File: src/rtl/rx_frame_ctrl.sv
// rx_frame_ctrl: frame controller for an asynchronous serial receiver.
// Synchronizes the raw line and detects the start edge. It also runs an
// external bit timer, collects start + 8 data + stop into a shift register,
// checks the stop bit and hands the byte to a consumer.
//
// Consumer handshake: data_ready is the valid flag for rx_data. A byte
// counts as consumed on any rising edge where data_ready = 1 and
// data_read = 1. data_read while data_ready = 0 is ignored. A new byte
// loaded while the old one is still unread overwrites rx_data and raises
// overrun_error, unless data_read consumes the old byte in that same cycle.
module rx_frame_ctrl (
  input  logic       clk,
  input  logic       n_rst,
  input  logic       serial_in,
  input  logic       shift_strobe,
  input  logic       packet_done,
  input  logic       data_read,
  output logic       enable_timer,
  output logic [7:0] rx_data,
  output logic       data_ready,
  output logic       framing_error,
  output logic       overrun_error,
  output logic [2:0] dbg_state
);

  typedef enum logic [2:0] {
    S_IDLE    = 3'd0,
    S_START   = 3'd1,
    S_RECEIVE = 3'd2,
    S_CHECK   = 3'd3,
    S_LOAD    = 3'd4
  } state_t;

  state_t     r_state;
  state_t     w_next_state;

  logic       r_sync1;
  logic       r_sync2;
  logic       r_prev;
  logic [1:0] r_fill;
  logic [8:0] r_shift;
  logic [7:0] r_rx_data;
  logic       r_data_ready;
  logic       r_framing_error;
  logic       r_overrun_error;

  logic       w_line_valid;
  logic       w_start_edge;
  logic       w_enable_timer;
  logic       w_clear_fe;
  logic       w_stop_bad;
  logic       w_load;

  // Two-flop synchronizer plus a previous-value flop for edge detection.
  always_ff @(posedge clk or negedge n_rst) begin
    if (!n_rst) begin
      r_sync1 <= 1'b1;
      r_sync2 <= 1'b1;
      r_prev  <= 1'b1;
    end else begin
      r_sync1 <= serial_in;
      r_sync2 <= r_sync1;
      r_prev  <= r_sync2;
    end
  end

  // Count the cycles after reset until r_prev holds a sample taken from the
  // real line. Until then, the 1s forced into the pipeline by reset could
  // look like a falling edge when the line is already low.
  always_ff @(posedge clk or negedge n_rst) begin
    if (!n_rst) begin
      r_fill <= 2'd0;
    end else if (r_fill != 2'd3) begin
      r_fill <= r_fill + 2'd1;
    end
  end

  assign w_line_valid = (r_fill == 2'd3);
  assign w_start_edge = w_line_valid && r_prev && !r_sync2;

  // Shift register: LSB-first frame enters at bit 8 on every timer strobe.
  always_ff @(posedge clk or negedge n_rst) begin
    if (!n_rst) begin
      r_shift <= 9'h1FF;
    end else if (shift_strobe) begin
      r_shift <= {r_sync2, r_shift[8:1]};
    end
  end

  // FSM state register.
  always_ff @(posedge clk or negedge n_rst) begin
    if (!n_rst) begin
      r_state <= S_IDLE;
    end else begin
      r_state <= w_next_state;
    end
  end

  // FSM next-state logic.
  always_comb begin
    w_next_state = r_state;
    case (r_state)
      S_IDLE:    if (w_start_edge) w_next_state = S_START;
      S_START:   w_next_state = S_RECEIVE;
      S_RECEIVE: if (packet_done) w_next_state = S_CHECK;
      S_CHECK:   w_next_state = r_shift[8] ? S_LOAD : S_IDLE;
      S_LOAD:    w_next_state = S_IDLE;
      default:   w_next_state = S_IDLE;
    endcase
  end

  // FSM outputs: timer enable and the per-state datapath controls.
  always_comb begin
    w_enable_timer = 1'b0;
    w_clear_fe     = 1'b0;
    w_stop_bad     = 1'b0;
    w_load         = 1'b0;
    case (r_state)
      S_START:   w_clear_fe     = 1'b1;
      S_RECEIVE: w_enable_timer = 1'b1;
      S_CHECK:   w_stop_bad     = !r_shift[8];
      S_LOAD:    w_load         = 1'b1;
      default:   ;
    endcase
  end

  // Framing error: cleared when a new frame starts, set on a bad stop bit.
  always_ff @(posedge clk or negedge n_rst) begin
    if (!n_rst) begin
      r_framing_error <= 1'b0;
    end else if (w_clear_fe) begin
      r_framing_error <= 1'b0;
    end else if (w_stop_bad) begin
      r_framing_error <= 1'b1;
    end
  end

  // Output byte, ready flag and overrun flag.
  always_ff @(posedge clk or negedge n_rst) begin
    if (!n_rst) begin
      r_rx_data       <= 8'h00;
      r_data_ready    <= 1'b0;
      r_overrun_error <= 1'b0;
    end else if (w_load) begin
      r_rx_data       <= r_shift[7:0];
      r_data_ready    <= 1'b1;
      r_overrun_error <= r_data_ready && !data_read;
    end else if (data_read && r_data_ready) begin
      r_data_ready    <= 1'b0;
      r_overrun_error <= 1'b0;
    end
  end

  assign enable_timer  = w_enable_timer;
  assign rx_data       = r_rx_data;
  assign data_ready    = r_data_ready;
  assign framing_error = r_framing_error;
  assign overrun_error = r_overrun_error;
  assign dbg_state     = r_state;

endmodule

File: config.mk
export PLATFORM = ihp-sg13g2
export DESIGN_NAME = rx_frame_ctrl
export DESIGN_NICKNAME = d
export VERILOG_FILES = /design/src/rtl/rx_frame_ctrl.sv
export SDC_FILE = /design/constraint.sdc
export NUM_CORES = 1
export LEC_CHECK = 0
export BUFFER_PORTS_ARGS = -buffer_cell sg13g2_buf_2
export CELL_PAD_IN_SITES_DETAIL_PLACEMENT = 1
export CELL_PAD_IN_SITES_GLOBAL_PLACEMENT = 2
export CORE_UTILIZATION = 38
export DETAILED_ROUTE_END_ITERATION = 7
export PLACE_DENSITY = 0.83
export SYNTH_ARGS = -nofsm -noshare
export SYNTH_HDL_FRONTEND = slang
export SYNTH_SLANG_ARGS = --single-unit
File: constraint.sdc
create_clock -name clk -period 0.95 [get_ports clk]
set_clock_uncertainty 0.1 [all_clocks]
set_input_delay 0 -clock clk [delete_from_list [all_inputs] [get_ports clk]]
set_output_delay 0 -clock clk [all_outputs]
set_load 0.005 [all_outputs]
File: ihp-sg13g2_excerpts/config.mk
# From ihp-sg13g2/config.mk (excerpt)
# A value set with ?= is a default, which the design's own settings replace.
export DONT_USE_CELLS += \
sg13g2_lgcp_1 \
sg13g2_sighold \
sg13g2_slgcp_1 \
sg13g2_dfrbp_2
export IO_PLACER_V ?= Metal2
export IO_PLACER_H ?= Metal3
export CORE_MARGIN ?= 17.5
export PLACE_DENSITY ?= 0.65
export MIN_ROUTING_LAYER    ?= Metal2
export MAX_ROUTING_LAYER    ?= Metal5
File: ihp-sg13g2_excerpts/tech.lef
# From ihp-sg13g2/lef/sg13g2_tech.lef (excerpt)
LAYER Metal1
  TYPE ROUTING ;
  DIRECTION HORIZONTAL ;
  PITCH 0.42 ;
  WIDTH 0.16 ;
END Metal1
LAYER Metal2
  TYPE ROUTING ;
  DIRECTION VERTICAL ;
  PITCH 0.48 ;
  WIDTH 0.20 ;
END Metal2
LAYER Metal3
  TYPE ROUTING ;
  DIRECTION HORIZONTAL ;
  PITCH 0.42 ;
  WIDTH 0.20 ;
END Metal3
LAYER Metal4
  TYPE ROUTING ;
  DIRECTION VERTICAL ;
  PITCH 0.48 ;
  WIDTH 0.20 ;
END Metal4
LAYER Metal5
  TYPE ROUTING ;
  DIRECTION HORIZONTAL ;
  PITCH 0.42 ;
  WIDTH 0.20 ;
END Metal5
# From ihp-sg13g2/lef/sg13g2_stdcell.lef (excerpt)
SITE CoreSite
  CLASS CORE ;
  SIZE 0.48 BY 3.78 ;
END CoreSite
File: ihp-sg13g2_excerpts/setRC.tcl
# From ihp-sg13g2/setRC.tcl (excerpt)
# kohm/um and pF/um, for estimates until the routed wires are extracted.
set_layer_rc -layer Metal2 -resistance 2.53519E-03 -capacitance 1.69121E-04
set_layer_rc -layer Metal3 -resistance 1.54329E-03 -capacitance 1.82832E-04
set_layer_rc -layer Metal4 -resistance 6.31424E-04 -capacitance 1.66454E-04
set_layer_rc -layer Metal5 -resistance 6.84051E-04 -capacitance 8.57431E-05
set_wire_rc -signal -resistance 2.07259E-03 -capacitance 1.73072E-04
set_wire_rc -clock -resistance 2.48603E-03 -capacitance 1.44812E-04
File: ihp-sg13g2_excerpts/cells.lib
/* Excerpt of the cell library that the flow read, with its values unchanged. Cells: for some kinds
   of gate, the type with the most instances after synthesis of the first run. It also covers part
   of the worst setup path after synthesis of the first run. Delay tables are given for some arcs of
   that path, cut to the rows and columns near its slews and loads. Where several tables fit an
   arc's edges, the slowest sets its delay; tables that set no delay on this path are left out.
   Further tables are examples, with their first few index points only. Everything else is left out.
   */
/* ihp-sg13g2/lib/sg13g2_stdcell_typ_1p20V_25C.lib */
library (sg13g2_stdcell_typ_1p20V_25C) {
  delay_model : table_lookup;
  capacitive_load_unit (1,pf);
  leakage_power_unit : "1pW";
  time_unit : "1ns";
  voltage_unit : "1V";
  input_threshold_pct_fall : 50;
  input_threshold_pct_rise : 50;
  nom_temperature : 25;
  nom_voltage : 1.2;
  output_threshold_pct_fall : 50;
  output_threshold_pct_rise : 50;
  slew_lower_threshold_pct_fall : 20;
  slew_lower_threshold_pct_rise : 20;
  slew_upper_threshold_pct_fall : 80;
  slew_upper_threshold_pct_rise : 80;
  operating_conditions (sg13g2_stdcell_typ_1p20V_25C) {
    process : 1;
    temperature : 25;
    voltage : 1.2;
  }
  lu_table_template (TIMING_DELAY_7x7ds1) {
    variable_1 : input_net_transition;
    variable_2 : total_output_net_capacitance;
  }
  power_lut_template (passive_POWER_7x1ds1) {
    variable_1 : input_transition_time;
  }
  cell (sg13g2_and3_1) {
    area : 12.7008;
    pin (X) {
      direction : "output";
      function : "(A*B*C)";
      max_capacitance : 0.3;
      timing () {
        related_pin : "C";
        timing_sense : positive_unate;
        timing_type : combinational;
        cell_rise (TIMING_DELAY_7x7ds1) {
          index_1 ("0.0186, 0.0966");
          index_2 ("0.001, 0.0234, 0.039");
          values ( \
            "0.102966, 0.178324, 0.22243", \
            "0.132, 0.208011, 0.252019" \
          );
        }
      }
    }
    pin (A) {
      direction : "input";
      capacitance : 0.00253572;
      rise_capacitance : 0.0025286;
      fall_capacitance : 0.00254283;
    }
    pin (B) {
      direction : "input";
      capacitance : 0.00251441;
      rise_capacitance : 0.00255653;
      fall_capacitance : 0.00247229;
    }
    pin (C) {
      direction : "input";
      capacitance : 0.00252248;
      rise_capacitance : 0.00257661;
      fall_capacitance : 0.00246835;
    }
  }
  cell (sg13g2_buf_8) {
    area : 23.5872;
    pin (X) {
      direction : "output";
      function : "A";
      max_capacitance : 2.4;
      timing () {
        related_pin : "A";
        timing_sense : positive_unate;
        timing_type : combinational;
        cell_rise (TIMING_DELAY_7x7ds1) {
          index_1 ("0.0186, 0.0966");
          index_2 ("0.001, 0.1872");
          values ( \
            "0.0558704, 0.128711", \
            "0.0936785, 0.167695" \
          );
        }
      }
    }
    pin (A) {
      direction : "input";
      capacitance : 0.00856578;
      rise_capacitance : 0.00870885;
      fall_capacitance : 0.00842272;
    }
  }
  cell (sg13g2_dfrbpq_1) {
    area : 48.9888;
    cell_leakage_power : 510.516;
    pin (Q) {
      direction : "output";
      function : "IQ";
      max_capacitance : 0.3;
    }
    pin (CLK) {
      direction : "input";
      capacitance : 0.00276968;
      rise_capacitance : 0.00296935;
      fall_capacitance : 0.00253673;
      internal_power () {
        rise_power (passive_POWER_7x1ds1) {
          index_1 ("0.0186, 0.0966, 0.174");
          values ( \
            "0.0110468, 0.0106605, 0.0106869" \
          );
        }
      }
    }
    pin (D) {
      direction : "input";
      capacitance : 0.00141962;
      rise_capacitance : 0.00140953;
      fall_capacitance : 0.00142972;
    }
    pin (RESET_B) {
      direction : "input";
      capacitance : 0.00508666;
      rise_capacitance : 0.00509659;
      fall_capacitance : 0.00507838;
    }
    ff (IQ,IQN) {
      clear : "RESET_B'";
      clocked_on : "CLK";
      next_state : "D";
    }
  }
  cell (sg13g2_inv_1) {
    area : 5.4432;
    cell_leakage_power : 63.0032;
    pin (Y) {
      direction : "output";
      function : "!(A)";
      max_capacitance : 0.3;
    }
    pin (A) {
      direction : "input";
      capacitance : 0.00286745;
      rise_capacitance : 0.0029192;
      fall_capacitance : 0.00281571;
    }
  }
  cell (sg13g2_inv_4) {
    area : 10.8864;
    pin (Y) {
      direction : "output";
      function : "!(A)";
      max_capacitance : 1.2;
      timing () {
        related_pin : "A";
        timing_sense : negative_unate;
        timing_type : combinational;
        cell_rise (TIMING_DELAY_7x7ds1) {
          index_1 ("0.0186, 0.0966");
          index_2 ("0.001, 0.0936");
          values ( \
            "0.01671, 0.0844096", \
            "0.031066, 0.126824" \
          );
        }
      }
    }
    pin (A) {
      direction : "input";
      capacitance : 0.0112211;
      rise_capacitance : 0.0114223;
      fall_capacitance : 0.0110198;
    }
  }
  cell (sg13g2_mux2_1) {
    area : 18.144;
    cell_leakage_power : 246.339;
    pin (X) {
      direction : "output";
      function : "(!S*A0)+(S*A1)";
      max_capacitance : 0.3;
      timing () {
        related_pin : "S";
        timing_sense : negative_unate;
        timing_type : combinational;
        when : "(A0 * !A1)";
        cell_fall (TIMING_DELAY_7x7ds1) {
          index_1 ("0.0186, 0.0966");
          index_2 ("0.001, 0.0234, 0.039");
          values ( \
            "0.138607, 0.204684, 0.240811", \
            "0.171992, 0.237997, 0.274246" \
          );
        }
      }
    }
    pin (A0) {
      direction : "input";
      capacitance : 0.00278055;
      rise_capacitance : 0.00282301;
      fall_capacitance : 0.00273808;
    }
    pin (A1) {
      direction : "input";
      capacitance : 0.00288461;
      rise_capacitance : 0.0029269;
      fall_capacitance : 0.00284232;
    }
    pin (S) {
      direction : "input";
      capacitance : 0.00505031;
      rise_capacitance : 0.00509659;
      fall_capacitance : 0.00500403;
    }
  }
}
The excerpt's cells in the synthesized netlist of the first run

Instances and area:

| cell type        | count | area (um^2) |
|---|---|---|
| dfrbpq_1         | 28    | 1371.7 |
| inv_1            | 11    | 59.9 |
| mux2_1           | 10    | 181.4 |
| inv_4            | 2     | 21.8 |
| buf_8            | 1     | 23.6 |
| and3_1           | 1     | 12.7 |
| other types (14) | 35    | 308.4 |
| all cells        | 88    | 1979.5 |

Cell delays on the worst setup path before layout of the first run

Ideal clock, no wire load.

Kind: reg2reg
Launch clock arrival: 0.0000 ns

Arc by arc:

| cell type | timing arc | edge in and out | input transition (ns) | load capacitance (pF) | arc delay (ns) |
|---|---|---|---|---|---|
| dfrbpq_1  | CLK to Q   | rise to fall    | 0.0000                | 0.0262                | 0.2063 |
| inv_4     | A to Y     | fall to rise    | 0.0869                | 0.0055                | 0.0338 |
| and3_1    | C to X     | rise to rise    | 0.0259                | 0.0087                | 0.1316 |
| buf_8     | A to X     | rise to rise    | 0.0544                | 0.0483                | 0.0919 |
| mux2_1    | S to X     | rise to fall    | 0.0386                | 0.0014                | 0.1484 |

Data arrival time: 0.6120 ns
Data required time: 0.7282 ns
Setup slack: 0.1162 ns

==> results of run 1 <==
[placed cells by master, fill, tap and decap left out]
master / instances
mux2_1: 10
a21oi_1: 3
nor2_2: 1
nor4_1: 1
buf_1: 9
nor2_1: 1
or2_1: 1
nand2_1: 9
nand2b_1: 1
buf_2: 21
and3_1: 1
o21ai_1: 9
and2_1: 1
buf_8: 1
xnor2_1: 1
dlygate4sd3_1: 5
dfrbpq_1: 28
inv_1: 11
inv_4: 2
or2_2: 1
nand3_1: 1
buf_4: 5
nor2b_1: 2
nand4_1: 1
[critical path, stage by stage (launching register included)]
cell and delay (ns):
dfrbpq_1 0.21, inv_4 0.03, and3_1 0.15, buf_2 0.12, mux2_1 0.17
[worst max path at each step]
stage	cells after the start	start	endpoint
3_5_place_dp	4	dbg_state[0]$_DFFE_PN0P_	rx_data[6]$_DFFE_PN0P_
4_1_cts	4	dbg_state[0]$_DFFE_PN0P_	enable_timer
2_1_floorplan	4	dbg_state[0]$_DFFE_PN0P_	overrun_error$_DFFE_PN0P_
6_report	4	dbg_state[0]$_DFFE_PN0P_	rx_data[6]$_DFFE_PN0P_
5_1_grt	4	dbg_state[0]$_DFFE_PN0P_	enable_timer
3_3_place_gp	4	dbg_state[0]$_DFFE_PN0P_	rx_data[4]$_DFFE_PN0P_
[layer usage]
layer	wire (um)	vias to the layer above	share of wire	track usage
Metal5	0	-	0	0
Metal4	0	0	0	0
Metal3	1430	0	0.47	0.0697
Metal2	1590	332	0.53	0.101
Metal1	-	386	-	-
[registers in the layout, indices dropped and copies added, names as in the netlist]
register       cells
overrun_error      1
r_fill             2
rx_data            8
dbg_state          3
r_sync2            1
framing_error      1
r_sync1            1
r_prev             1
r_shift            9
data_ready         1
[report_power, final]
group	internal, mW	total, mW	switching, mW
combinational	0.368	0.636	0.267
sequential	2.00	2.12	0.116
clock	0.195	0.433	0.238
[what timing repair did]
item,CTS,global route
endpoints found under the hold margin,7,0
resized for setup,0,1
hold buffers,5,0
setup buffers,0,0
endpoints found under the setup margin,0,1
[metrics by stage]
step                cell area (um2)  total power [mW]
floorplan                      1980              2.43
global placement               2220              2.75
detailed placement             2220              2.78
CTS                            2370              3.22
global route                   2380              3.35
finish                         2380              3.19
[cells by family (layout without fill, tap and decap cells)]
logic type,Yosys count,after routing
flip-flops,28,28
AND/OR/NAND/NOR,21,21
buffers and inverters,16,54
AO/OA/AOI/OAI,12,12
multiplexers,10,10
XOR/XNOR,1,1
[layout make-up]
| cell class | instances | share of cell area |
|---|---|---|
| Clock buffer | 5 | 0.0306 |
| Inverter | 13 | 0.0344 |
| Multi-Input combinational cell | 44 | 0.206 |
| Sequential cell | 28 | 0.578 |
| Timing Repair Buffer | 36 | 0.152 |
==> impl_metrics.csv, run 1 <==
group,metric,value,unit
clocking,cts-root-buf,"buf_4",
worst_setup_path,critPathMaxFanout,4,
clocking,cts_inserted_buffers,5,
worst_hold_path,hp-start,"r_sync1$_DFF_PN1_",
route,vias,718,
cells_and_area,multi_input_area,488,um2
flow_run,maxCapViolations,0,
clocking,clock-sinks,28,
worst_setup_path,r2r-start,"dbg_state[0]$_DFFE_PN0P_",
cells_and_area,layout.nets,134,
cells_and_area,drive_above_1_share,0.246,
yosys,synth_area,1980,um2
worst_hold_path,min_to,"r_sync2$_DFF_PN1_",
floorplan,die_w,107,um
worst_setup_path,worst-r2r-setup-slack,0.05,ns
clocking,h-tree-depth,2,
sta,setup_ws,0.0536,ns
yosys,synth_compound_area_frac,0.0550,
placed_design,dpl.hpwl,2310,um
yosys,avgSynthCellArea,22.5,um2
sta,fmax,1.12,GHz
yosys,ys_types,20,
placed_design,post-place-ws,0.0681,ns
yosys,synth_comb_area_leader,"multiplexers",
power,ir_drop,11.4,mV
floorplan,initial_core_util,0.407,
yosys,synth_top_area_cell,"dfrbpq_1",
yosys,synth-seq-cells,28,
clocking,cts_buffer_depth,2,
sta,finalSetupViolations,0,
sta,finalSetupTns,0,ns
route,drtPass1Iterations,2,
worst_setup_path,timing.rr.end,"rx_data[6]$_DFFE_PN0P_",
worst_hold_path,hp-class,"register to register",
yosys,yosys_warnings,1,
floorplan,coreArea,4870,um2
route,drt-vias-per-instance,5.70,
sta,rsz0062_at_grt,"false",
yosys,ys.flop_type,"dfrbpq_1",
worst_setup_path,reg2regPathDepth,4,
sta,maxSlewViolCount,0,
route,drt-initial-drc-count,14,
yosys,synth.net_count,94,
worst_setup_path,required,0.93,ns
cells_and_area,area_growth,20.0,%
clocking,cts_tree,"built",
worst_setup_path,cp-start-kind,"register",
yosys,syn-instance-count,88,
yosys,synth_top_area_frac,0.693,
yosys,synth-simple-area-share,0.0907,
cells_and_area,final.fill_count,320,
status,status,"complete, no violations",
floorplan,num_rows,18,
sta,period_share,0.944,
yosys,synth_xor_area_frac,0.00733,
power,p_leak,158,nW
worst_setup_path,arrival,0.88,ns
global_route,grt_max_degree,9,
worst_setup_path,end_kind,"register",
power,powerDensity,1340,nW/um2
placed_design,numPortBuffers,20,
global_route,grt-ovfl-total,0,
global_route,grt_pass1_vias,805,
sta,hold_violations,0,
placed_design,gp_congestion,0.466,
cells_and_area,ff_latch_area,1370,um2
route,ant_nets,0,
global_route,grt_pass1_wl,4940,um
route,wl_per_cell,24.0,um
placed_design,post-place-cells,116,
clocking,clk_latency,0.20,ns
cells_and_area,layoutNonFillerInstCount,126,
worst_hold_path,hold_depth,0,
cells_and_area,utilization,0.488,
floorplan,n_tap_cell,0,
global_route,grtUsageTotal,0.0418,
global_route,antenna_found_initial,0,
worst_setup_path,crit_type,"register to register",
yosys,synth_commonest_cells,"dfrbpq_1 (28), inv_1 (11), mux2_1 (10)",
yosys,synth.area.mux_share,0.0917,
yosys,yosysSeqAreaShare,0.693,
route,drt-total-wl,3020,um
cells_and_area,antenna_cells,0,
yosys,synth_area_leaders,"dfrbpq_1 (69%), mux2_1 (9.2%), o21ai_1 (4.1%), nand2_1 (3.3%), inv_1 (3.0%)",
sta,holdWs,0.103,ns
sta,maxSlewHeadroom,0.909,
route,drc_errors,0,
floorplan,die_area,11500,um2
sta,worstMarginPinSlew,0.229,ns
floorplan,io_pins,21,
sta,fin_crit,0.896,ns
floorplan,die_y,107,um
clocking,clkTransAtPathRegs,0.05,ns
sta,drv_fanout,0,
yosys,yosysMostFrequentCell,"dfrbpq_1",
No activity file was read; power rests on OpenSTA's default activity.
==> inputs of run 2 (changes only) <==
--- a/config.mk
+++ b/config.mk
@@ -13,2 +13,3 @@
 export PLACE_DENSITY = 0.83
+export RECOVER_POWER = 50
 export SYNTH_ARGS = -nofsm -noshare
--- a/constraint.sdc
+++ b/constraint.sdc
@@ -4,2 +4,2 @@
 set_output_delay 0 -clock clk [all_outputs]
-set_load 0.005 [all_outputs]
+set_load 0.1 [all_outputs]
==> impl_metrics.csv, run 2 (synthesis results as in run 1) <==
group,metric,value,unit
worst_setup_path,arrival,0.79,ns
sta,finalSetupTns,0,ns
worst_setup_path,r2r-start,"dbg_state[1]$_DFFE_PN0P_",
floorplan,die_y,107,um
floorplan,num_rows,18,
sta,finalSetupViolations,0,
clocking,h-tree-depth,2,
clocking,cts_buffer_depth,2,
clocking,cts_inserted_buffers,5,
cells_and_area,layoutNonFillerInstCount,126,
floorplan,coreArea,4870,um2
route,wl_per_cell,23.6,um
floorplan,die_area,11500,um2
cells_and_area,largest_reg_flops,9,
route,ant_nets,0,
cells_and_area,drive_above_1_share,0.206,
route,drt-vias-per-instance,5.42,
sta,holdWs,0.0982,ns
sta,fin_crit,0.890,ns
placed_design,numPortBuffers,20,
worst_setup_path,crit_start,"dbg_state[0]$_DFFE_PN0P_",
worst_hold_path,hp-class,"register to register",
placed_design,dpl.hpwl,2240,um
global_route,grt-ovfl-total,0,
cells_and_area,stdcell_area,2380,um2
floorplan,n_tap_cell,0,
status,status,"complete, no violations",
sta,rsz0062_at_grt,"false",
cells_and_area,utilization,0.488,
worst_setup_path,cp-start-kind,"register",
worst_setup_path,critPathMaxFanout,5,
cells_and_area,mostFrequentLayoutCells,"dfrbpq_1 (25), buf_1 (17), inv_1 (11), buf_2 (11), mux2_1 (10)",
route,drtPass1Iterations,3,
global_route,grtUsageTotal,0.0412,
cells_and_area,layout.nets,131,
clocking,cts_setup_buffers,0,
worst_setup_path,crit_type,"register to primary output",
floorplan,io_pins,21,
sta,drv_fanout,0,
placed_design,gp_congestion,0.474,
clocking,cts-root-buf,"buf_4",
cells_and_area,area_growth,20.1,%
global_route,grt_pass1_vias,774,
route,vias,683,
floorplan,die_w,107,um
sta,period_share,0.937,
power,power,4.21,mW
sta,hold_violations,0,
cells_and_area,layout.cells.most_common,"dfrbpq_1",
sta,maxSlewHeadroom,0.831,
sta,maxSlewViolCount,0,
worst_setup_path,end_kind,"primary output",
power,ir_drop,8.88,mV
sta,worstMarginPinSlew,0.425,ns
route,drc_errors,0,
worst_setup_path,required,0.85,ns
clocking,cts_tree,"built",
clocking,clock-sinks,28,
route,drt-total-wl,2970,um
clocking,clk_latency,0.19,ns
cells_and_area,largest-register,"r_shift",
clocking,clkTransAtPathRegs,0.05,ns
sta,setup_ws,0.0600,ns
placed_design,post-place-ws,0.0816,ns
flow_run,maxCapViolations,0,
worst_hold_path,hp-start,"r_sync1$_DFF_PN1_",
placed_design,place_area,2200,um2
global_route,grt_max_degree,9,
power,p_leak,158,nW
placed_design,post-place-cells,113,
sta,fmax,1.12,GHz
global_route,grt_pass1_wl,4930,um
floorplan,initial_core_util,0.407,
power,powerDensity,1770,nW/um2
global_route,antenna_found_initial,0,
cells_and_area,antenna_cells,0,
route,drt-initial-drc-count,21,
-- run 2: cell types whose count changed in the layout (fill, tap and decap cells not counted) --
| cell | change |
|---|---|
| buf_2 | -10 |
| dfrbpq_1 | -3 |
| buf_4 | +2 |
| buf_1 | +8 |
| dfrbpq_2 | +3 |
-- run 2: critical path: stages, from the launching register on --
cell and delay, ns:
dfrbpq_2 0.23, nor2_2 0.10, and2_1 0.15, buf_8 0.12
-- run 2: per-layer routing --
layer | global-route usage | routed length [um] | up-vias
Metal1 | - | - | 380
Metal2 | 0.103 | 1650 | 301
Metal3 | 0.0658 | 1320 | 2
Metal4 | 0 | 5 | 0
Metal5 | 0 | 0 | -
-- run 2: repair_timing --
action                                  CTS  global route
hold endpoints to repair                 10             0
endpoints found under the setup margin    1             1
gates resized for setup                   2             1
hold buffers                              5             0
-- run 2: final timing paths --
kind / endpoint / slack (ns) / depth (start not counted)
max reg2reg: rx_data[2]$_DFFE_PN0P_ / 0.07 / 4
max in group asynchronous: overrun_error$_DFFE_PN0P_ / 0.15 / 3
min: r_sync2$_DFF_PN1_ / 0.1 / 0
min in group asynchronous: r_shift[3]$_DFFE_PN1P_ / 0.32 / 2
min reg2reg: r_sync2$_DFF_PN1_ / 0.1 / 0
max: enable_timer / 0.06 / 3
-- run 2: cell type report --
type	instances	area, um2
clock buffer	8	94.3
fill	316	2490
inverter	13	81.6
multi-input combinational	44	488
sequential	28	1380
timing repair buffer	33	336
-- run 2: where the power goes --
part	total (mW)	internal, mW	switching, mW
combinational	1.59	0.371	1.22
clock	0.467	0.230	0.237
sequential	2.16	2.01	0.143
